**src/rtl/lsu_axi_pkg.sv**
```systemverilog
// Shared encodings for the load/store unit AXI write path: FSM states,
// AXI burst/response constants and the size-derived helpers.
package lsu_axi_pkg;

  typedef enum logic [1:0] {
    ST_IDLE = 2'd0,
    ST_AW   = 2'd1,
    ST_DATA = 2'd2,
    ST_RESP = 2'd3
  } store_state_e;

  localparam logic [1:0] AXI_BURST_INCR  = 2'b01;
  localparam logic [1:0] AXI_RESP_OKAY   = 2'b00;
  localparam logic [1:0] AXI_RESP_SLVERR = 2'b10;

  // The bus is 32 bits wide, so anything above 4-byte beats is clamped.
  function automatic logic [2:0] clamp_size(input logic [2:0] size);
    return (size > 3'd2) ? 3'd2 : size;
  endfunction

  function automatic logic [3:0] size_to_strb(input logic [2:0] size);
    case (size)
      3'd0:    return 4'b0001;
      3'd1:    return 4'b0011;
      default: return 4'b1111;
    endcase
  endfunction

endpackage

```
**src/rtl/store_buffer_if.sv**
```systemverilog
// AXI write-channel bundle (AW, W, B) between the store buffer and the
// interconnect.
interface store_buffer_if;
  logic [7:0]  awid;
  logic [11:0] awaddr;
  logic [7:0]  awlen;
  logic [2:0]  awsize;
  logic [1:0]  awburst;
  logic        awvalid;
  logic        awready;
  logic [31:0] wdata;
  logic [3:0]  wstrb;
  logic        wlast;
  logic        wvalid;
  logic        wready;
  logic [7:0]  bid;
  logic [1:0]  bresp;
  logic        bvalid;
  logic        bready;

  modport master (
    output awid, awaddr, awlen, awsize, awburst, awvalid,
    input  awready,
    output wdata, wstrb, wlast, wvalid,
    input  wready,
    input  bid, bresp, bvalid,
    output bready
  );

  modport slave (
    input  awid, awaddr, awlen, awsize, awburst, awvalid,
    output awready,
    input  wdata, wstrb, wlast, wvalid,
    output wready,
    output bid, bresp, bvalid,
    input  bready
  );
endinterface

```
**src/rtl/store_wdata_fifo.sv**
```systemverilog
// Two-entry write-data FIFO; head is the oldest entry and stays put
// while it is not popped.
module store_wdata_fifo (
  input  logic        clk,
  input  logic        rst,
  input  logic        push,
  input  logic        pop,
  input  logic [31:0] din,
  output logic [1:0]  count,
  output logic [31:0] head
);

  logic [31:0] mem [2];
  logic        rd_ptr;
  logic        wr_ptr;

  always_ff @(posedge clk) begin
    if (rst) begin
      rd_ptr <= 1'b0;
      wr_ptr <= 1'b0;
      count  <= 2'd0;
    end else begin
      if (push) begin
        mem[wr_ptr] <= din;
        wr_ptr      <= ~wr_ptr;
      end
      if (pop) rd_ptr <= ~rd_ptr;
      case ({push, pop})
        2'b10:   count <= count + 2'd1;
        2'b01:   count <= count - 2'd1;
        default: count <= count;
      endcase
    end
  end

  assign head = mem[rd_ptr];

endmodule

```
**src/rtl/store_buffer.sv**
```systemverilog
// Store buffer: takes one store command, prefetches the source words from
// SRAM into a 2-entry FIFO and emits them as a single AXI INCR write burst.
//
// state   | meaning
// IDLE    | ready for a command
// AW      | address phase outstanding; SRAM prefetch already running
// DATA    | streaming W beats from the FIFO
// RESP    | waiting for the B response
module store_buffer
  import lsu_axi_pkg::*;
(
  input  logic        clk,
  input  logic        rst,
  input  logic        ctrl_store_vld,
  output logic        ctrl_store_rdy,
  input  logic [7:0]  ctrl_store_id,
  input  logic [11:0] ctrl_store_dram_addr,
  input  logic [7:0]  ctrl_store_len,
  input  logic [2:0]  ctrl_store_size,
  input  logic [11:0] ctrl_store_st_addr,
  output logic        store_done,
  output logic        store_err,
  output logic        store_sram_vld,
  output logic [7:0]  store_sram_addr,
  input  logic [31:0] sram_store_dout,
  store_buffer_if.master axi
);

  store_state_e state, state_nxt;

  logic [7:0]  id_q;
  logic [11:0] addr_q;
  logic [7:0]  len_q;
  logic [2:0]  size_q;
  logic [7:0]  st_q;
  logic [8:0]  rd_cnt;
  logic [7:0]  beat_cnt;
  logic        rd_inflight;
  logic        rd_req;
  logic        w_fire;
  logic        cmd_fire;
  logic [1:0]  fifo_count;
  logic [31:0] fifo_head;
  logic        unused_st_addr_hi;

  assign unused_st_addr_hi = ^ctrl_store_st_addr[11:8];

  always_comb begin
    state_nxt      = state;
    ctrl_store_rdy = 1'b0;
    axi.awvalid    = 1'b0;
    axi.wvalid     = 1'b0;
    axi.bready     = 1'b0;
    rd_req         = 1'b0;
    w_fire         = 1'b0;
    // Reads never exceed what the FIFO can absorb, counting the one in flight.
    if ((state == ST_AW || state == ST_DATA) && (rd_cnt <= {1'b0, len_q}) &&
        (({1'b0, fifo_count} + {2'b00, rd_inflight}) < 3'd2))
      rd_req = 1'b1;
    case (state)
      ST_IDLE: begin
        ctrl_store_rdy = 1'b1;
        if (ctrl_store_vld) state_nxt = ST_AW;
      end
      ST_AW: begin
        axi.awvalid = 1'b1;
        if (axi.awready) state_nxt = ST_DATA;
      end
      ST_DATA: begin
        axi.wvalid = (fifo_count != 2'd0);
        w_fire     = axi.wvalid && axi.wready;
        if (w_fire && axi.wlast) state_nxt = ST_RESP;
      end
      ST_RESP: begin
        axi.bready = 1'b1;
        if (axi.bvalid) state_nxt = ST_IDLE;
      end
      default: state_nxt = ST_IDLE;
    endcase
  end

  assign cmd_fire = ctrl_store_vld && ctrl_store_rdy;

  always_ff @(posedge clk) begin
    if (rst) begin
      state       <= ST_IDLE;
      rd_cnt      <= 9'd0;
      beat_cnt    <= 8'd0;
      rd_inflight <= 1'b0;
      store_done  <= 1'b0;
      store_err   <= 1'b0;
    end else begin
      state       <= state_nxt;
      rd_inflight <= rd_req;
      store_done  <= axi.bready && axi.bvalid;
      store_err   <= axi.bready && axi.bvalid &&
                     ((axi.bresp != AXI_RESP_OKAY) || (axi.bid != id_q));
      if (cmd_fire) begin
        rd_cnt   <= 9'd0;
        beat_cnt <= 8'd0;
      end else begin
        if (rd_req) rd_cnt <= rd_cnt + 9'd1;
        if (w_fire) beat_cnt <= beat_cnt + 8'd1;
      end
    end
  end

  always_ff @(posedge clk) begin
    if (cmd_fire) begin
      id_q   <= ctrl_store_id;
      addr_q <= ctrl_store_dram_addr;
      len_q  <= ctrl_store_len;
      size_q <= ctrl_store_size;
      st_q   <= ctrl_store_st_addr[7:0];
    end
  end

  assign store_sram_vld  = rd_req;
  assign store_sram_addr = st_q + rd_cnt[7:0];

  store_wdata_fifo u_fifo (
    .clk   (clk),
    .rst   (rst),
    .push  (rd_inflight),
    .pop   (w_fire),
    .din   (sram_store_dout),
    .count (fifo_count),
    .head  (fifo_head)
  );

  assign axi.awid    = id_q;
  assign axi.awaddr  = addr_q;
  assign axi.awlen   = len_q;
  assign axi.awsize  = clamp_size(size_q);
  assign axi.awburst = AXI_BURST_INCR;
  assign axi.wdata   = fifo_head;
  assign axi.wstrb   = size_to_strb(size_q);
  assign axi.wlast   = (beat_cnt == len_q);

endmodule
```
**src/flat_wrapper.sv**
```systemverilog
// flat-port wrapper written by rule: the top's interface ports become plain ports
module store_buffer_flat import lsu_axi_pkg::*;
  (clk, rst, ctrl_store_vld, ctrl_store_rdy, ctrl_store_id, ctrl_store_dram_addr, ctrl_store_len, ctrl_store_size, ctrl_store_st_addr, store_done, store_err, store_sram_vld, store_sram_addr, sram_store_dout, axi_awid, axi_awaddr, axi_awlen, axi_awsize, axi_awburst, axi_awvalid, axi_awready, axi_wdata, axi_wstrb, axi_wlast, axi_wvalid, axi_wready, axi_bid, axi_bresp, axi_bvalid, axi_bready);
  store_buffer_if axi_i ();
  input  logic clk;
  input  logic rst;
  input  logic ctrl_store_vld;
  output logic ctrl_store_rdy;
  input  logic [7:0] ctrl_store_id;
  input  logic [11:0] ctrl_store_dram_addr;
  input  logic [7:0] ctrl_store_len;
  input  logic [2:0] ctrl_store_size;
  input  logic [11:0] ctrl_store_st_addr;
  output logic store_done;
  output logic store_err;
  output logic store_sram_vld;
  output logic [7:0] store_sram_addr;
  input  logic [31:0] sram_store_dout;
  output wire logic [$bits(axi_i.awid)-1:0] axi_awid;
  output wire logic [$bits(axi_i.awaddr)-1:0] axi_awaddr;
  output wire logic [$bits(axi_i.awlen)-1:0] axi_awlen;
  output wire logic [$bits(axi_i.awsize)-1:0] axi_awsize;
  output wire logic [$bits(axi_i.awburst)-1:0] axi_awburst;
  output wire logic [$bits(axi_i.awvalid)-1:0] axi_awvalid;
  input wire logic [$bits(axi_i.awready)-1:0] axi_awready;
  output wire logic [$bits(axi_i.wdata)-1:0] axi_wdata;
  output wire logic [$bits(axi_i.wstrb)-1:0] axi_wstrb;
  output wire logic [$bits(axi_i.wlast)-1:0] axi_wlast;
  output wire logic [$bits(axi_i.wvalid)-1:0] axi_wvalid;
  input wire logic [$bits(axi_i.wready)-1:0] axi_wready;
  input wire logic [$bits(axi_i.bid)-1:0] axi_bid;
  input wire logic [$bits(axi_i.bresp)-1:0] axi_bresp;
  input wire logic [$bits(axi_i.bvalid)-1:0] axi_bvalid;
  output wire logic [$bits(axi_i.bready)-1:0] axi_bready;
  assign axi_awid = axi_i.awid;
  assign axi_awaddr = axi_i.awaddr;
  assign axi_awlen = axi_i.awlen;
  assign axi_awsize = axi_i.awsize;
  assign axi_awburst = axi_i.awburst;
  assign axi_awvalid = axi_i.awvalid;
  assign axi_i.awready = axi_awready;
  assign axi_wdata = axi_i.wdata;
  assign axi_wstrb = axi_i.wstrb;
  assign axi_wlast = axi_i.wlast;
  assign axi_wvalid = axi_i.wvalid;
  assign axi_i.wready = axi_wready;
  assign axi_i.bid = axi_bid;
  assign axi_i.bresp = axi_bresp;
  assign axi_i.bvalid = axi_bvalid;
  assign axi_bready = axi_i.bready;
  store_buffer u_core (.clk(clk), .rst(rst), .ctrl_store_vld(ctrl_store_vld), .ctrl_store_rdy(ctrl_store_rdy), .ctrl_store_id(ctrl_store_id), .ctrl_store_dram_addr(ctrl_store_dram_addr), .ctrl_store_len(ctrl_store_len), .ctrl_store_size(ctrl_store_size), .ctrl_store_st_addr(ctrl_store_st_addr), .store_done(store_done), .store_err(store_err), .store_sram_vld(store_sram_vld), .store_sram_addr(store_sram_addr), .sram_store_dout(sram_store_dout), .axi(axi_i));
endmodule
```
**config.mk**
```make
export PLATFORM = asap7
export DESIGN_NAME = store_buffer_flat
export DESIGN_NICKNAME = d
export VERILOG_FILES = /design/src/rtl/lsu_axi_pkg.sv /design/src/rtl/store_buffer_if.sv /design/src/rtl/store_wdata_fifo.sv /design/src/rtl/store_buffer.sv /design/src/flat_wrapper.sv
export SDC_FILE = /design/constraint.sdc
export NUM_CORES = 1
export LEC_CHECK = 0
export CELL_PAD_IN_SITES_DETAIL_PLACEMENT = 1
export CELL_PAD_IN_SITES_GLOBAL_PLACEMENT = 2
export CORE_MARGIN = 1.2
export CORE_UTILIZATION = 40
export CORNER = BC
export DETAILED_ROUTE_END_ITERATION = 8
export DONT_BUFFER_PORTS = 1
export HOLD_SLACK_MARGIN = 10.0
export PLACE_DENSITY_LB_ADDON = 0.12
export SLEW_MARGIN = 20
export SYNTH_ARGS = -nofsm -noshare
export SYNTH_HDL_FRONTEND = slang
export SYNTH_HIERARCHICAL = 1
export SYNTH_MINIMUM_KEEP_SIZE = 0
export SYNTH_SLANG_ARGS = --single-unit
```
**constraint.sdc**
```tcl
# times in ps, capacitances in fF
create_clock -name clk -period 335 [get_ports clk]
set_input_delay 50.25 -clock clk [delete_from_list [all_inputs] [get_ports clk]]
set_output_delay 50.25 -clock clk [all_outputs]
set_load 1 [all_outputs]
```
**asap7_excerpts/config.mk**
```make
# Excerpt of asap7/config.mk
# A value set with ?= is a default, which the design's own settings replace.
export DONT_USE_CELLS          = *x1p*_ASAP7* *xp*_ASAP7*
export DONT_USE_CELLS          += SDF* ICG*
export PLACE_DENSITY ?= 0.60
export MIN_ROUTING_LAYER       ?= M2
export MIN_CLK_ROUTING_LAYER   ?= M4
export MAX_ROUTING_LAYER       ?= M7
```
**asap7_excerpts/tech.lef**
```lef
# Excerpt of asap7/lef/asap7_tech_1x_201209.lef
LAYER M2
  TYPE ROUTING ;
  DIRECTION HORIZONTAL ;
  WIDTH 0.018 ;
  PITCH 0.045 0.036 ;
END M2
LAYER M3
  TYPE ROUTING ;
  DIRECTION VERTICAL ;
  PITCH 0.036 ;
  WIDTH 0.018 ;
END M3
LAYER M4
  TYPE ROUTING ;
  DIRECTION HORIZONTAL ;
  PITCH 0.048 ;
  WIDTH 0.024 ;
END M4
LAYER M5
  TYPE ROUTING ;
  DIRECTION VERTICAL ;
  PITCH 0.048 ;
  WIDTH 0.024 ;
END M5
LAYER M6
  TYPE ROUTING ;
  DIRECTION HORIZONTAL ;
  PITCH 0.064 ;
  WIDTH 0.032 ;
END M6
LAYER M7
  TYPE ROUTING ;
  DIRECTION VERTICAL ;
  PITCH 0.064 ;
  WIDTH 0.032 ;
  TYPE ROUTING ;
  DIRECTION VERTICAL ;
END M7
# Excerpt of asap7/lef/asap7sc7p5t_28_R_1x_220121a.lef
SITE asap7sc7p5t
  CLASS CORE ;
  SIZE 0.054 BY 0.270 ;
END asap7sc7p5t
```
**asap7_excerpts/setRC.tcl**
```tcl
# Excerpt of asap7/setRC.tcl
# Resistance in kohm and capacitance in fF, per um of wire. Final timing uses extracted values instead.
set_layer_rc -layer M2 -resistance 4.62311E-02 -capacitance 1.84542E-01
set_layer_rc -layer M3 -resistance 3.63251E-02 -capacitance 1.53955E-01
set_layer_rc -layer M4 -resistance 2.03083E-02 -capacitance 1.89434E-01
set_layer_rc -layer M5 -resistance 1.93005E-02 -capacitance 1.71593E-01
set_layer_rc -layer M6 -resistance 1.18619E-02 -capacitance 1.76146E-01
set_layer_rc -layer M7 -resistance 1.25311E-02 -capacitance 1.47030E-01
set_wire_rc -signal -resistance 3.23151E-02 -capacitance 1.73323E-01
set_wire_rc -clock -resistance 5.13971E-02 -capacitance 1.44549E-01
```
**asap7_excerpts/cells.lib**
```liberty
/* Excerpt of the cell library that the flow read, with its values unchanged. It holds, for a
   selection of cell families, the type with the most total area after synthesis of run 1. Some
   cells of the worst setup path after layout of run 1 are included. Some of that path's arcs have
   their delay table, in full. The other tables are samples, cut to their first index points. Units
   and nominal conditions, the same in each file, are given once. Other cells, attributes and tables
   are omitted. */
/* asap7/lib/NLDM/asap7sc7p5t_AO_RVT_FF_nldm_211120.lib.gz */
library (asap7sc7p5t_AO_RVT_FF_nldm_211120) {
  delay_model : table_lookup;
  capacitive_load_unit (1,ff);
  leakage_power_unit : "1pW";
  time_unit : "1ps";
  voltage_unit : "1V";
  nom_temperature : 0;
  nom_voltage : 0.77;
  operating_conditions (PVT_0P77V_0C) {
    process : 1;
    temperature : 0;
    voltage : 0.77;
  }
  cell (AO21x2_ASAP7_75t_R) {
    area : 0.10206;
    leakage_power () {
      value : 117.924;
    }
    pin (Y) {
      direction : output;
      function : "(A1 * A2) + (B)";
    }
    pin (A1) {
      direction : input;
      capacitance : 0.619635;
    }
    pin (A2) {
      direction : input;
      capacitance : 0.635558;
    }
    pin (B) {
      direction : input;
      capacitance : 0.635811;
    }
  }
}
/* asap7/lib/NLDM/asap7sc7p5t_INVBUF_RVT_FF_nldm_220122.lib.gz */
library (asap7sc7p5t_INVBUF_RVT_FF_nldm_211120) {
  lu_table_template (delay_template_7x7_x1) {
    variable_1 : input_net_transition;
    variable_2 : total_output_net_capacitance;
  }
  cell (INVx1_ASAP7_75t_R) {
    area : 0.04374;
    pin (Y) {
      direction : output;
      function : "!A";
      timing () {
        related_pin : "A";
        timing_sense : negative_unate;
        timing_type : combinational;
        cell_rise (delay_template_7x7_x1) {
          index_1 ("5, 10, 20, 40, 80, 160, 320");
          index_2 ("0.72, 1.44, 2.88, 5.76, 11.52, 23.04, 46.08");
          values ( \
            "5.14806, 7.10554, 10.9386, 18.4988, 33.611, 63.8098, 124.057", \
            "6.61307, 8.77241, 12.5882, 20.1878, 35.2695, 65.3812, 125.717", \
            "8.68634, 11.5546, 16.0743, 23.6779, 38.7117, 68.7532, 129.057", \
            "11.5826, 15.3862, 21.4407, 30.6086, 45.8807, 76.0423, 136.01", \
            "15.5679, 20.7902, 28.861, 41.2033, 59.6935, 89.9615, 149.886", \
            "21.3729, 28.3053, 39.0587, 55.8996, 80.5968, 117.616, 178.899", \
            "30.1036, 39.2435, 53.6985, 75.924, 109.691, 159.007, 233.942" \
          );
        }
      }
    }
    pin (A) {
      direction : input;
      capacitance : 0.683716;
    }
  }
}
/* asap7/lib/NLDM/asap7sc7p5t_SIMPLE_RVT_FF_nldm_211120.lib.gz */
library (asap7sc7p5t_SIMPLE_RVT_FF_nldm_250407) {
  cell (NOR2x1_ASAP7_75t_R) {
    area : 0.08748;
    cell_leakage_power : 45.8729;
    leakage_power () {
      value : 45.8729;
    }
    pin (Y) {
      direction : output;
      function : "(!A * !B)";
    }
    pin (A) {
      direction : input;
      capacitance : 1.08944;
    }
    pin (B) {
      direction : input;
      capacitance : 1.10419;
    }
  }
}
/* asap7/lib/NLDM/asap7sc7p5t_SEQ_RVT_FF_nldm_220123.lib */
library (asap7sc7p5t_SEQ_RVT_FF_nldm_220123) {
  lu_table_template (delay_template_7x7) {
    variable_1 : input_net_transition;
    variable_2 : total_output_net_capacitance;
  }
  power_lut_template (passive_power_template_7x1) {
    variable_1 : input_transition_time;
  }
  cell (DFFHQNx1_ASAP7_75t_R) {
    area : 0.2916;
    leakage_power () {
      value : 150.698;
    }
    pin (QN) {
      direction : output;
      function : "IQN";
    }
    pin (CLK) {
      direction : input;
      capacitance : 0.52201;
      internal_power () {
        when : "(!D * !QN)";
        fall_power (passive_power_template_7x1) {
          index_1 ("5, 10");
          values ( \
            "0.729938, 0.724046" \
          );
        }
      }
    }
    pin (D) {
      direction : input;
      capacitance : 0.62135;
    }
    ff (IQN,IQNN) {
      clocked_on : "CLK";
      next_state : "!D";
    }
  }
  cell (DFFHQNx2_ASAP7_75t_R) {
    area : 0.30618;
    pin (QN) {
      direction : output;
      function : "IQN";
      timing () {
        related_pin : "CLK";
        timing_sense : non_unate;
        timing_type : rising_edge;
        cell_fall (delay_template_7x7) {
          index_1 ("5, 10, 20, 40, 80, 160, 320");
          index_2 ("1.44, 2.88, 5.76, 11.52, 23.04, 46.08, 92.16");
          values ( \
            "39.9083, 43.9944, 50.5164, 60.307, 76.102, 104.324, 158.391", \
            "41.4538, 45.5373, 52.0612, 61.8517, 77.669, 105.848, 159.919", \
            "44.188, 48.2708, 54.794, 64.5851, 80.403, 108.583, 162.654", \
            "48.1432, 52.2227, 58.7419, 68.5314, 84.3531, 112.534, 166.609", \
            "53.3144, 57.3981, 63.9267, 73.7042, 89.5405, 117.754, 171.809", \
            "59.9845, 64.0592, 70.5744, 80.354, 96.1821, 124.364, 178.501", \
            "68.22, 72.2877, 78.7983, 88.5969, 104.403, 132.608, 186.727" \
          );
        }
      }
    }
    pin (CLK) {
      direction : input;
      capacitance : 0.521959;
    }
    pin (D) {
      direction : input;
      capacitance : 0.621553;
    }
    ff (IQN,IQNN) {
      clocked_on : "CLK";
      next_state : "!D";
    }
  }
}
```
Word-level counts from Yosys, hierarchy flattened
Memory sizes are Yosys's and may differ from the RTL's. A register that Yosys moved wholly into a read port is not among the register bits.
Cells that the tools add are included.
{"block": "op_classes", "eq_ne": 12, "reduce_logical": 16, "n_bitwise": 2, "n_lt_le_gt_ge": 3, "n_addsub": 6, "n_mux": 19}
{"operator": "1-bit 2-to-1 mux", "count": 11}
{"operator": "9-bit by 1-bit adder with 9-bit output, second input constant", "count": 1}
{"operator": "9-bit by 8-bit less-or-equal comparator with 1-bit output", "count": 1}
{"operator": "8-bit by 1-bit adder with 8-bit output, second input constant", "count": 1}
{"operator": "8-bit adder", "count": 1}
{"operator": "8-bit equality test", "count": 1}
{"operator": "2-bit 2-to-1 mux", "count": 4}
{"operator": "2-bit inequality test, second input constant", "count": 4}
{"operator": "8-bit inequality test", "count": 1}
{"operator": "2-bit case mux with 4 select lines", "count": 1}
{"operator": "4-bit case mux with 2 select lines", "count": 1}
{"operator": "1-bit logical AND", "count": 7}
{"operator": "2-bit equality test, second input constant", "count": 3}
{"operator": "2-bit nonzero test", "count": 3}
{"operator": "2-bit by 1-bit equality test with 1-bit output, second input constant", "count": 2}
{"operator": "2-bit case mux with 2 select lines", "count": 1}
{"operator": "4-bit AND reduction", "count": 1}
{"operator": "2-bit by 1-bit adder with 3-bit output", "count": 1}
{"operator": "3-bit by 1-bit equality test with 1-bit output, second input constant", "count": 1}
{"operator": "3-bit by 2-bit > comparator with 1-bit output, second input constant", "count": 1}
{"operator": "3-bit zero test", "count": 1}
{"operator": "3-bit by 2-bit less-than comparator with 1-bit output, second input constant", "count": 1}
{"operator": "3-bit 2-to-1 mux", "count": 1}
{"operator": "2-bit by 1-bit adder with 2-bit output, second input constant", "count": 1}
{"operator": "5 further kinds", "count": 7}
{"block": "word_totals", "ram_bits": 64, "regBits": 65, "in_bits": 91, "n_memories": 1, "word_cells": 73}
{"name": "u_core.u_fifo.mem", "depth": 2, "word_bits": 32, "read_ports": 1, "rd_clocked_by_memory_dff": 1, "wr": 1, "line_no": "store_wdata_fifo.sv:13", "rtl": "logic [31:0] mem [2];"}

Depth between registers and ports, before layout
Gate-level depths: netlist of run 1.
{"block": "depth", "depth_word": 5, "depth_mapped": 10, "depth_no_buf": 9}

Modules after synthesis
The synthesis of run 1 kept the hierarchy.
{"mod": "store_buffer", "n_inst": 1, "seq_area_each_um2": 17.788, "area_per_inst_um2": 45.577, "cells_each": 356}
{"mod": "store_wdata_fifo", "n_inst": 1, "seq_area_each_um2": 20.120, "area_per_inst_um2": 44.761, "cells_each": 336}

Worst setup path before layout of run 1
No wires, ideal clock.
{"block": "synth_timing", "path_kind": "flip-flop to output port", "start": "register u_core.rd_cnt[1]", "end": "output store_sram_addr[6]", "t_arrival_ps": 225.0, "path_slack_ps": 59.8, "path_stages_with_launch": 10, "t_required_ps": 284.8, "cell_sequence": "DFFHQNx1 -> INVx1 -> FAx1 -> INVx1 -> FAx1 -> INVx1 -> FAx1 -> MAJx2 -> MAJx2 -> XNOR2x2"}
{"block": "synth_between", "elab_chain_len": 1}
{"item": "start: declaration", "line_no": "store_buffer.sv:36", "rtl": "logic [8:0] rd_cnt;"}
{"item": "start signal: assignment", "line_no": "store_buffer.sv:102", "rtl": "if (rd_req) rd_cnt <= rd_cnt + 9'd1;"}
{"item": "8-bit adder", "line_no": "store_buffer.sv:119", "rtl": "assign store_sram_addr = st_q + rd_cnt[7:0];"}
{"item": "end: declaration", "line_no": "flat_wrapper.sv:17", "rtl": "output logic [7:0] store_sram_addr;"}
Every way passes these cells.

Worst setup path after layout of run 1
{"block": "layout_timing", "start": "register u_core.rd_cnt[1]", "end": "output store_sram_addr[7]"}
The elaborated chain is that of the path after synthesis.

Use of the excerpt's cells after synthesis of run 1
{"lib_cell": "DFFHQNx1", "count": 130, "area_um2": 37.908}
{"lib_cell": "NOR2x1", "count": 109, "area_um2": 9.535}
{"lib_cell": "AO21x2", "count": 56, "area_um2": 5.715}
{"lib_cell": "INVx1", "count": 93, "area_um2": 4.068}
{"lib_cell": "other types (36)", "count": 304, "area_um2": 33.111}
{"lib_cell": "all cells", "count": 692, "area_um2": 90.338}

Slew, load and delay along the final worst setup path of run 1
Loads are pin plus wire capacitance. Wire resistance can move a delay away from a plain table lookup.
{"block": "layout_path_start", "path_kind": "flip-flop to output port", "launch_clock_arrival_ps": 60.6}
{"lib_cell": "DFFHQNx2", "arc": "CLK to QN", "edges": "rise to fall", "wire_delay_in_ps": 0.0, "input_transition_ps": 11.0, "fanout": 2, "load_cap_fF": 2.47, "cell_delay_ps": 44.5}
{"lib_cell": "INVx2", "arc": "A to Y", "edges": "fall to rise", "wire_delay_in_ps": 0.3, "input_transition_ps": 19.6, "fanout": 2, "load_cap_fF": 2.94, "cell_delay_ps": 11.2}
{"lib_cell": "FAx1", "arc": "B to CON", "edges": "rise to fall", "wire_delay_in_ps": 0.3, "input_transition_ps": 13.7, "fanout": 1, "load_cap_fF": 0.75, "cell_delay_ps": 14.7}
{"lib_cell": "INVx1", "arc": "A to Y", "edges": "fall to rise", "wire_delay_in_ps": 0.0, "input_transition_ps": 19.2, "fanout": 1, "load_cap_fF": 1.71, "cell_delay_ps": 12.1}
{"lib_cell": "FAx1", "arc": "CI to CON", "edges": "rise to fall", "wire_delay_in_ps": 0.1, "input_transition_ps": 15.2, "fanout": 2, "load_cap_fF": 1.88, "cell_delay_ps": 18.9}
{"lib_cell": "MAJx2", "arc": "C to Y", "edges": "fall to fall", "wire_delay_in_ps": 0.1, "input_transition_ps": 31.7, "fanout": 1, "load_cap_fF": 1.36, "cell_delay_ps": 25.4}
{"lib_cell": "MAJx2", "arc": "C to Y", "edges": "fall to fall", "wire_delay_in_ps": 0.2, "input_transition_ps": 9.4, "fanout": 2, "load_cap_fF": 2.54, "cell_delay_ps": 22.5}
{"lib_cell": "MAJx2", "arc": "C to Y", "edges": "fall to fall", "wire_delay_in_ps": 0.2, "input_transition_ps": 12.7, "fanout": 1, "load_cap_fF": 1.44, "cell_delay_ps": 21.4}
{"lib_cell": "MAJx2", "arc": "C to Y", "edges": "fall to fall", "wire_delay_in_ps": 0.2, "input_transition_ps": 9.7, "fanout": 1, "load_cap_fF": 1.24, "cell_delay_ps": 20.3}
{"lib_cell": "XNOR2x2", "arc": "B to Y", "edges": "fall to rise", "wire_delay_in_ps": 0.2, "input_transition_ps": 9.4, "fanout": 1, "load_cap_fF": 1.59, "cell_delay_ps": 21.7}
{"block": "layout_capture", "t_arrival_ps": 275.1, "t_required_ps": 284.8, "path_slack_ps": 9.7}

==> impl_metrics.toml, run 1 <==
[final_layout]
layout_commonest_cell = "BUFx2"
final_nets = 960
utilization_pct = 49.1
drive_gt1_share_pct = 46.2
area_growth_syn_to_layout_pct = 20.8
stdcell_count = 989
final_cell_mix = "189 x BUFx2, 128 x DFFHQNx1, 109 x NOR2x1"
antenna_cells = 0

[placement]
io_buffers = 0
placed_cells = 766
dp_slack_ps = 48.3
place_congestion = 0.523
place_hpwl_mm = 1.28

[critical_path]
path_max_fanout = 2
reg2reg_from = "u_core/rd_cnt[5]"
r2r_slack_ps = 79
startpoint = "u_core/rd_cnt[1]"
worst-setup-path-type = "register to output pin"
start_kind = "register"
cp.required_ps = 285
end_kind = "output pin"
r2r_cells = 7
critical_path_arrival_ps = 275
r2r-end = "u_core/rd_cnt[8]"

[run]
drv_cap = 0

[routing]
dr_total_vias = 6125
post_drt_wl_per_cell_um = 1.93
final_antenna_net_count = 0
avgViaCountPerCell = 6.19
m3_length_um = 953
dr.pass1.iters = 4
wl_mm = 1.91
drt-m2-wl_um = 712
dr.first_iter.drc_count = 104
wl_m4_um = 142
drcViolationCount = 0

[global_routing]
m2_usage_pct = 15.1
grt_pass1_wl_mm = 3.00
grt_use_m4_pct = 3.22
grt_max_degree = 73
use_m3_pct = 15.9
grt_usage_pct = 7.63
busiest_layer = "M3"
grt_overflow = 0
grt_pass1_vias = 6343

[yosys]
yosysWarnings = 34
ys_async_sr_fraction_pct = 0
ys_ff_latch = 130
synth_flop_cell = "DFFHQNx1"
syn_area_per_cell_um2 = 0.131
yosysTopAreaCellShare_pct = 42.0
netlist_instances = 692
syn_area_um2 = 90.3
synth_top_area_cell = "DFFHQNx1"
synth_area_leaders = "DFFHQNx1 42%, NOR2x1 11%, AO21x2 6.3%"
synth_cell_types = 40
yosysSeqAreaShare_pct = 42.0

[worst_hold_path]
holdPathEnd = "u_core/axi.awlen[5]"
hp-class = "input port to register"
hp-start = "ctrl_store_len[5]"
holdPathStages = 3

[timing]
fin_tns_setup_ps = 0
slew_violations = 0
fmax_mhz = 3070
finalHoldViolCount = 0
setup_viol = 0
fin_crit_sh_pct = 97.1
finalWorstSetupSlack_ps = 9.68
skew_ps = 4.27
max_slew.worst_pin.slew_ps = 211
post-route-min-period_ps = 325
slew_headroom_pct = 34.0
rsz0062_at_grt = "no"

[power]
power_density_nw_per_um2 = 24300
p_int_mw = 1.91
p_comb_share_pct = 32.1
ir_drop_uv = 6020
switching_share_pct = 27.9
p_leak_nw = 68.0
switching_power_uw = 739
seqPwrFrac_pct = 41.0
pwr-share-clk_pct = 27.0
finalPower_mw = 2.65

[floorplan]
initial_core_util_pct = 40.7
die_w_um = 17.4
rows = 55
die_h_um = 17.4
boundaryPins = 176
core-area_um2 = 222
die-area_um2 = 304

[clock_network]
cts_root_buf = "BUFx4"
clk_pin_slew_ps = 13
cts_buffer_depth = 2
h-tree-depth = 4
clock-sinks = 130
cts_inserted_buffers = 17
cts_tree = "built"
clkLatencyLatePin_ps = 62

[status]
status = "complete, no violations"
## cells in the mapped netlist (4+ instances only)
master	n
DFFHQNx1	130
NOR2x1	109
INVx1	93
AO21x2	56
AO21x1	52
NAND2x1	43
OA21x2	35
XNOR2x2	30
BUFx2	23
AND2x2	15
OA211x2	10
OR3x1	10
AND3x1	9
OAI21x1	9
BUFx12f	8
BUFx3	8
MAJx2	7
XOR2x2	6
AND4x1	4
BUFx6f	4
OR2x2	4
## logic make-up after synthesis
kind of cell,after synthesis,synth area share [%]
XOR/XNOR,39,6.97
AND/OR/NAND/NOR,204,20.1
buffers and inverters,139,10.4
other,2,0.0968
adder cells (fa/ha/maj),10,1.69
flip-flops,130,42.0
AO/OA/AOI/OAI,168,18.8
## power by group through the flow
stage               Clock (mW)  Combinational (mW)  Sequential, mW
finish                   0.715               0.849            1.09
global route             0.746               0.896            1.10
CTS                      0.723               0.834            1.09
detailed placement           0               0.696            1.10
global placement             0               0.686            1.10
floorplan                    0               0.667            1.09
## cell type report
type,count,area (µm²)
Multi-Input combinational cell,421,43.0
Inverter,95,4.21
Clock inverter,7,0.656
Tap cell,110,3.21
Clock buffer,25,5.25
Sequential cell,130,37.9
Timing Repair Buffer,197,14.7
Fill cell,1523,113
Tie cell,4,0.175
## routing by layer
layer	vias up	part of all wire, %
M5	0	5.2
M6	0	0
M4	125	7.4
M1	2513	-
M7	-	0
M3	278	50
M2	3209	37
## how the worst max path moves through the flow
stage	depth (start not counted)	endpoint	slack, ps
floorplan	9	store_sram_addr[6]	60
global placement	9	store_sram_addr[6]	49
detailed placement	9	store_sram_addr[6]	48
CTS	9	store_sram_addr[7]	2
global route	9	store_sram_addr[6]	0.3
finish	9	store_sram_addr[7]	10
## what timing repair did
| action | in CTS | in global routing |
|---|---|---|
| resized for setup | 1 | 1 |
| setup endpoints to repair | 3 | 3 |
| pin swaps | 3 | 2 |
| endpoints found under the hold margin | 113 | 21 |
| hold buffers | 161 | 27 |
| setup buffers | 3 | 0 |
## state kept, by name, summed over array words and instances (netlist names), 2 cells and up, named ones only
signal               count
u_core/beat_cnt          8
u_core/u_fifo/mem       64
u_core/axi.awaddr       12
u_core/axi.awid          8
u_core/st_q              8
u_core/rd_cnt            9
u_core/state             2
u_core/size_q            3
u_core/axi.awlen         8
u_core/u_fifo/count      2
## metrics by stage
step           hold WS, ps  instance area [µm²]
3_5_place_dp          37.3                 89.2
4_1_cts              -8.84                  107
5_1_grt               10.1                  109
2_1_floorplan         35.2                 90.4
3_3_place_gp          36.2                 89.2
6_report              13.1                  109
## worst max-delay path, stage by stage, from the launching register on
cell      delay [ps]
DFFHQNx2          45
INVx2             11
FAx1              15
INVx1             12
FAx1              19
MAJx2             25
MAJx2             23
MAJx2             21
MAJx2             20
XNOR2x2           22
No activity file was read; power rests on OpenSTA's default activity.
==> inputs of run 2 (changes only) <==
Settings changed: ABC_AREA from default to 1.
==> run 2 against run 1 <==
Compared with the run above:
- critical path depth is 1 higher
- die area is 8.2% higher
- sequential power is 16% higher
- worst hold slack hardly changed
- critical path type unchanged
- largest power group unchanged
==> impl_metrics.toml, run 2 <==
[status]
status = "complete, no violations"

[clock_network]
cts_tree = "built"
clk_pin_slew_ps = 13
clkLatencyLatePin_ps = 62
clock-sinks = 130
h-tree-depth = 4
cts_inserted_buffers = 17
cts_root_buf = "BUFx4"
cts_buffer_depth = 2

[critical_path]
worst-setup-path-type = "register to output pin"
start_kind = "register"
end_kind = "output pin"
cp.required_ps = 285
path_max_fanout = 3
critical_path_arrival_ps = 271

[timing]
post-route-min-period_ps = 321
slew_headroom_pct = 67.0
rsz0062_at_grt = "no"
fin_tns_setup_ps = 0
setup_viol = 0
fmax_mhz = 3110
max_slew.worst_pin.slew_ps = 106
finalHoldViolCount = 0
fin_crit_sh_pct = 95.9
skew_ps = 4.39
slew_violations = 0

[floorplan]
die-area_um2 = 329
boundaryPins = 176
initial_core_util_pct = 41.1
die_w_um = 18.1
die_h_um = 18.1
rows = 57
core-area_um2 = 241

[global_routing]
grt_pass1_vias = 7020
grt_pass1_wl_mm = 3.39
grt_overflow = 0
grt_usage_pct = 8.09
grt_max_degree = 34

[routing]
post_drt_wl_per_cell_um = 2.01
drcViolationCount = 0
drt-m2-wl_um = 804
final_antenna_net_count = 0
wl_mm = 2.18
avgViaCountPerCell = 6.13
dr.pass1.iters = 4
dr.first_iter.drc_count = 124
dr_total_vias = 6649
m3_length_mm = 1.12
wl_m4_um = 149

[power]
finalPower_mw = 3.11
seqPwrFrac_pct = 40.4
pwr-share-clk_pct = 22.2
p_comb_share_pct = 37.3
switching_share_pct = 35.0
power_density_nw_per_um2 = 26000
p_leak_nw = 75.2
switching_power_mw = 1.09
ir_drop_uv = 6210
p_int_mw = 2.02

[yosys]
ys_async_sr_fraction_pct = 0
synthSimpleGateAreaFrac_pct = 23.1
synth_flop_cell = "DFFHQNx1"
synthAdderAreaFrac_pct = 0.619
synth_common_cells = "130 x DFFHQNx1, 105 x NOR2x1, 102 x INVx1, 79 x AO21x1, 75 x NAND2x1"
yosysWarnings = 34
yosysTopAreaCellShare_pct = 38.3
syn_area_per_cell_um2 = 0.128
synth_cell_types = 35
ys_ff_latch = 130
yosysMostFrequentCell = "DFFHQNx1"
synth_comb_area_leader = "simple AND/OR/NAND/NOR gates"
synth_top_area_cell = "DFFHQNx1"
synth_xor_xnor_area_share_pct = 7.35
synth_area_leaders = "DFFHQNx1 38%, NOR2x1 9.3%, AO21x1 7.0%"
syn_area_um2 = 99.0
synth_compound_area_share_pct = 20.6
netlist_instances = 772
yosysSeqAreaShare_pct = 38.3

[final_layout]
layout_commonest_cell = "BUFx2"
final_cell_mix = "199 x BUFx2, 128 x DFFHQNx1, 105 x NOR2x1"
largest_reg_flops = 64
antenna_cells = 0
area_growth_syn_to_layout_pct = 21.0
final_nets = 1052
utilization_pct = 49.7
top_register = "u_core/u_fifo/mem"
drive_gt1_share_pct = 37.7

[placement]
place_hpwl_mm = 1.56
io_buffers = 0
place_congestion = 0.548

[worst_hold_path]
hp-class = "input port to register"

[run]
drv_cap = 0
run 2: cell types whose count changed after synthesis, moves of 10 or more:
cell     change
XNOR2x2     -21
NAND2x2     +15
NAND3x1     +11
AO21x2      -55
NAND2x1     +32
XOR2x2      +26
AO21x1      +27
OR3x1       -10
AOI21x1     +21
OAI21x1     +45
run 2: metrics by stage:
step,instances,setup slack (ps),area (µm²),hold slack (ps)
global route,1085,2.93,120,10.2
detailed placement,853,60.1,98.6,34.9
CTS,1064,8.11,118,-7.99
finish,1085,13.8,120,13.1
floorplan,774,77.3,99.1,34.0
global placement,853,61.5,98.6,34.6
run 2: path summary, 6_finish.rpt:
check	endpoint	slack, ps	from	cells past startpoint
worst max-delay path	store_sram_addr[6]	14	u_core/rd_cnt[1]	10
worst max register to register	u_core/beat_cnt[2]	80	u_core/state[0]	5
worst min register to register	u_core/u_fifo/mem[0][22]	35	u_core/u_fifo/mem[0][22]	1
worst min-delay path	u_core/st_q[2]	13	ctrl_store_st_addr[2]	3
run 2: metal layers:
layer / global-route usage [%] / vias up / part of all wire, %
M6: 0 / 0 / 0
M1: - / 2761 / -
M4: 2.82 / 106 / 6.8
M3: 17.4 / 249 / 51
M2: 16.1 / 3533 / 37
M5: 2.99 / 0 / 4.7
M7: 0 / - / 0
run 2: critical path: stages (launching register included):
cell	delay, ps
DFFHQNx2	47
INVx4	10
FAx1	17
INVx1	12
FAx1	23
INVx1	14
FAx1	17
INVx1	12
AO21x1	17
OA21x2	13
XOR2x2	24
run 2: final cells by class:
type	count	area, µm²
sequential	130	37.9
fill	1644	121
tie	4	0.175
multi-input combinational	483	51.1
clock buffer	20	4.32
timing repair buffer	210	15.6
tap	114	3.32
clock inverter	12	2.16
inverter	112	5.10
run 2: kinds of logic after synthesis:
kind of cell | after synthesis
buffers and inverters | 157
XOR/XNOR | 45
other | 2
adder cells (fa/ha/maj) | 3
AND/OR/NAND/NOR | 236
flip-flops | 130
AO/OA/AOI/OAI | 199
run 2: timing repair:
item | 4_1_cts | 5_1_grt
setup endpoints to repair | 1 | 1
hold endpoints to repair | 114 | 19
hold buffers | 178 | 20
setup buffers | 1 | 1
resized for setup | 1 | 0
run 2: power by group through the flow:
stage / Sequential [mW] / Combinational, mW / Clock, mW
after floorplan: 1.23 / 1.01 / 0
after global placement: 1.28 / 1.01 / 0
after detailed placement: 1.28 / 1.02 / 0
after CTS: 1.26 / 1.16 / 0.702
after global routing: 1.28 / 1.23 / 0.722
final: 1.26 / 1.16 / 0.691
==> inputs of run 3 (changes only) <==
Settings changed: REMOVE_ABC_BUFFERS from default to 1.
==> run 3 against run 2 <==
Compared with the run above:
- routed wire length shrank 5.2%
- power grew 0.16%
- fmax shrank 0.73%
- flip-flop and latch count is the same
- largest cell class unchanged
- largest power group unchanged
==> impl_metrics.toml, run 3 (synthesized netlist as in run 2, its figures left out) <==
[clock_network]
cts_root_buf = "BUFx4"
clk_pin_slew_ps = 12
cts_tree = "built"
clkLatencyLatePin_ps = 62
cts_buffer_depth = 2
cts_inserted_buffers = 17
h-tree-depth = 4
clock-sinks = 130

[final_layout]
largest_reg_flops = 64
fillers = 1650
final_nets = 1052
utilization_pct = 49.5
drive_gt1_share_pct = 37.6
antenna_cells = 0
top_register = "u_core/u_fifo/mem"
final_cell_mix = "197 x BUFx2, 128 x DFFHQNx1, 105 x NOR2x1"
area_growth_syn_to_layout_pct = 20.6
layout_commonest_cell = "BUFx2"

[critical_path]
critPathSlowestCell = "DFFHQNx1"
start_kind = "register"
crit_family = "compound AO/OA/AOI/OAI gates"
critical-path-max-stage-delay_ps = 45
worstPathBufferInverterCount = 2
worst-setup-path-type = "register to output pin"
cp.required_ps = 285
critical_path_arrival_ps = 273
path_max_fanout = 3
end_kind = "output pin"
cp_cell_sequence = "NOR2x1 > FAx1 > INVx1 > FAx1 > BUFx3 > AO22x1 > OAI21x1 > NAND2x1 > AO22x1 > XOR2x2"

[floorplan]
initial_core_util_pct = 41.1
die-area_um2 = 329
die_w_um = 18.1
die_h_um = 18.1
core-area_um2 = 241
rows = 57
boundaryPins = 176

[global_routing]
grt_max_degree = 51
grt_pass1_vias = 6939
grt_usage_pct = 7.70
grt_pass1_wl_mm = 3.26
grt_overflow = 0

[power]
switching_share_pct = 33.6
finalPower_mw = 3.11
power_density_nw_per_um2 = 26100
p_int_mw = 2.07
p_leak_nw = 75.7
ir_drop_uv = 5920
pwr-share-clk_pct = 22.4
p_comb_share_pct = 37.1
switching_power_mw = 1.05
seqPwrFrac_pct = 40.5

[routing]
final_antenna_net_count = 0
wl_mm = 2.06
dr_total_vias = 6628
dr.first_iter.drc_count = 87
post_drt_wl_per_cell_um = 1.90
dr.pass1.iters = 4
avgViaCountPerCell = 6.11
drcViolationCount = 0

[placement]
io_buffers = 0
place_hpwl_mm = 1.43
place_congestion = 0.552

[timing]
fmax_mhz = 3090
max_slew.worst_pin.slew_ps = 156
setup_viol = 0
post-route-min-period_ps = 324
skew_ps = 4.17
worst_hold_slack_ps = 12.3
finalHoldViolCount = 0
slew_violations = 0
fin_crit_sh_pct = 96.6
slew_headroom_pct = 51.3
rsz0062_at_grt = "yes"
fin_tns_setup_ps = 0

[worst_hold_path]
hp-class = "input port to register"

[run]
drv_cap = 0

[status]
status = "complete, no violations"
==> run 3: changes by cell type in the layout (fill, tap and decap cells not counted), moves of 3 or more <==
cell	before	now
BUFx4f	0	3
INVx3	5	2
INVx5	1	4
BUFx12	0	4
==> run 3: final timing paths <==
kind | from | end | slack, ps | cells after the start
worst min-delay path | axi_wready | u_core/beat_cnt[7] | 12 | 4
worst min register to register | u_core/u_fifo/mem[0][7] | u_core/u_fifo/mem[0][7] | 35 | 1
worst max register to register | u_core/state[0] | u_core/beat_cnt[2] | 81 | 5
worst max-delay path | u_core/st_q[0] | store_sram_addr[7] | 11 | 10
==> run 3: routing by layer <==
| metal | wire length, µm | part of all wire (%) | track usage (%) |
|---|---|---|---|
| M7 | 0 | 0 | 0 |
| M6 | 0 | 0 | 0 |
| M5 | 108 | 5.2 | 2.85 |
| M4 | 149 | 7.2 | 2.99 |
| M3 | 1050 | 51 | 16.4 |
| M2 | 760 | 37 | 15.2 |
==> run 3: layout make-up <==
type	count	area (µm²)	area share (%)
flip-flops and latches	130	37.9	31.8
inverters	112	5.10	4.28
repair buffers	210	15.7	13.2
clock inverters	6	0.846	0.709
well taps	114	3.32	2.79
multi-input cells	483	51.1	42.8
clock buffers	25	5.09	4.26
tie cells	4	0.175	0.147
==> run 3: stage by stage <==
step	area (µm²)	worst slack, ps	std cells
global route	119	-2.26	1084
global placement	98.7	55.7	852
detailed placement	98.7	55.0	852
CTS	118	3.10	1062
finish	119	11.4	1084
floorplan	94.3	-87.2	729
==> run 3: power by group through the flow <==
stage / registers [mW] / clock network (mW) / logic [mW]
after floorplan: 1.26 / 0 / 0.933
after global placement: 1.28 / 0 / 1.00
after detailed placement: 1.28 / 0 / 1.02
after CTS: 1.26 / 0.710 / 1.15
after global routing: 1.28 / 0.731 / 1.22
final: 1.26 / 0.698 / 1.16
==> run 3: tightest hold or removal path, stage by stage <==
cell and delay (ps):
OAI21x1 5, NOR2x2 14, OAI21x1 8, AOI21x1 7
==> run 3: what timing repair did <==
item,4_1_cts,5_1_grt
gates resized for setup,1,0
setup endpoints to repair,1,1
hold buffers,178,19
setup buffers,1,3
pin swaps,0,1
hold endpoints to repair,114,17
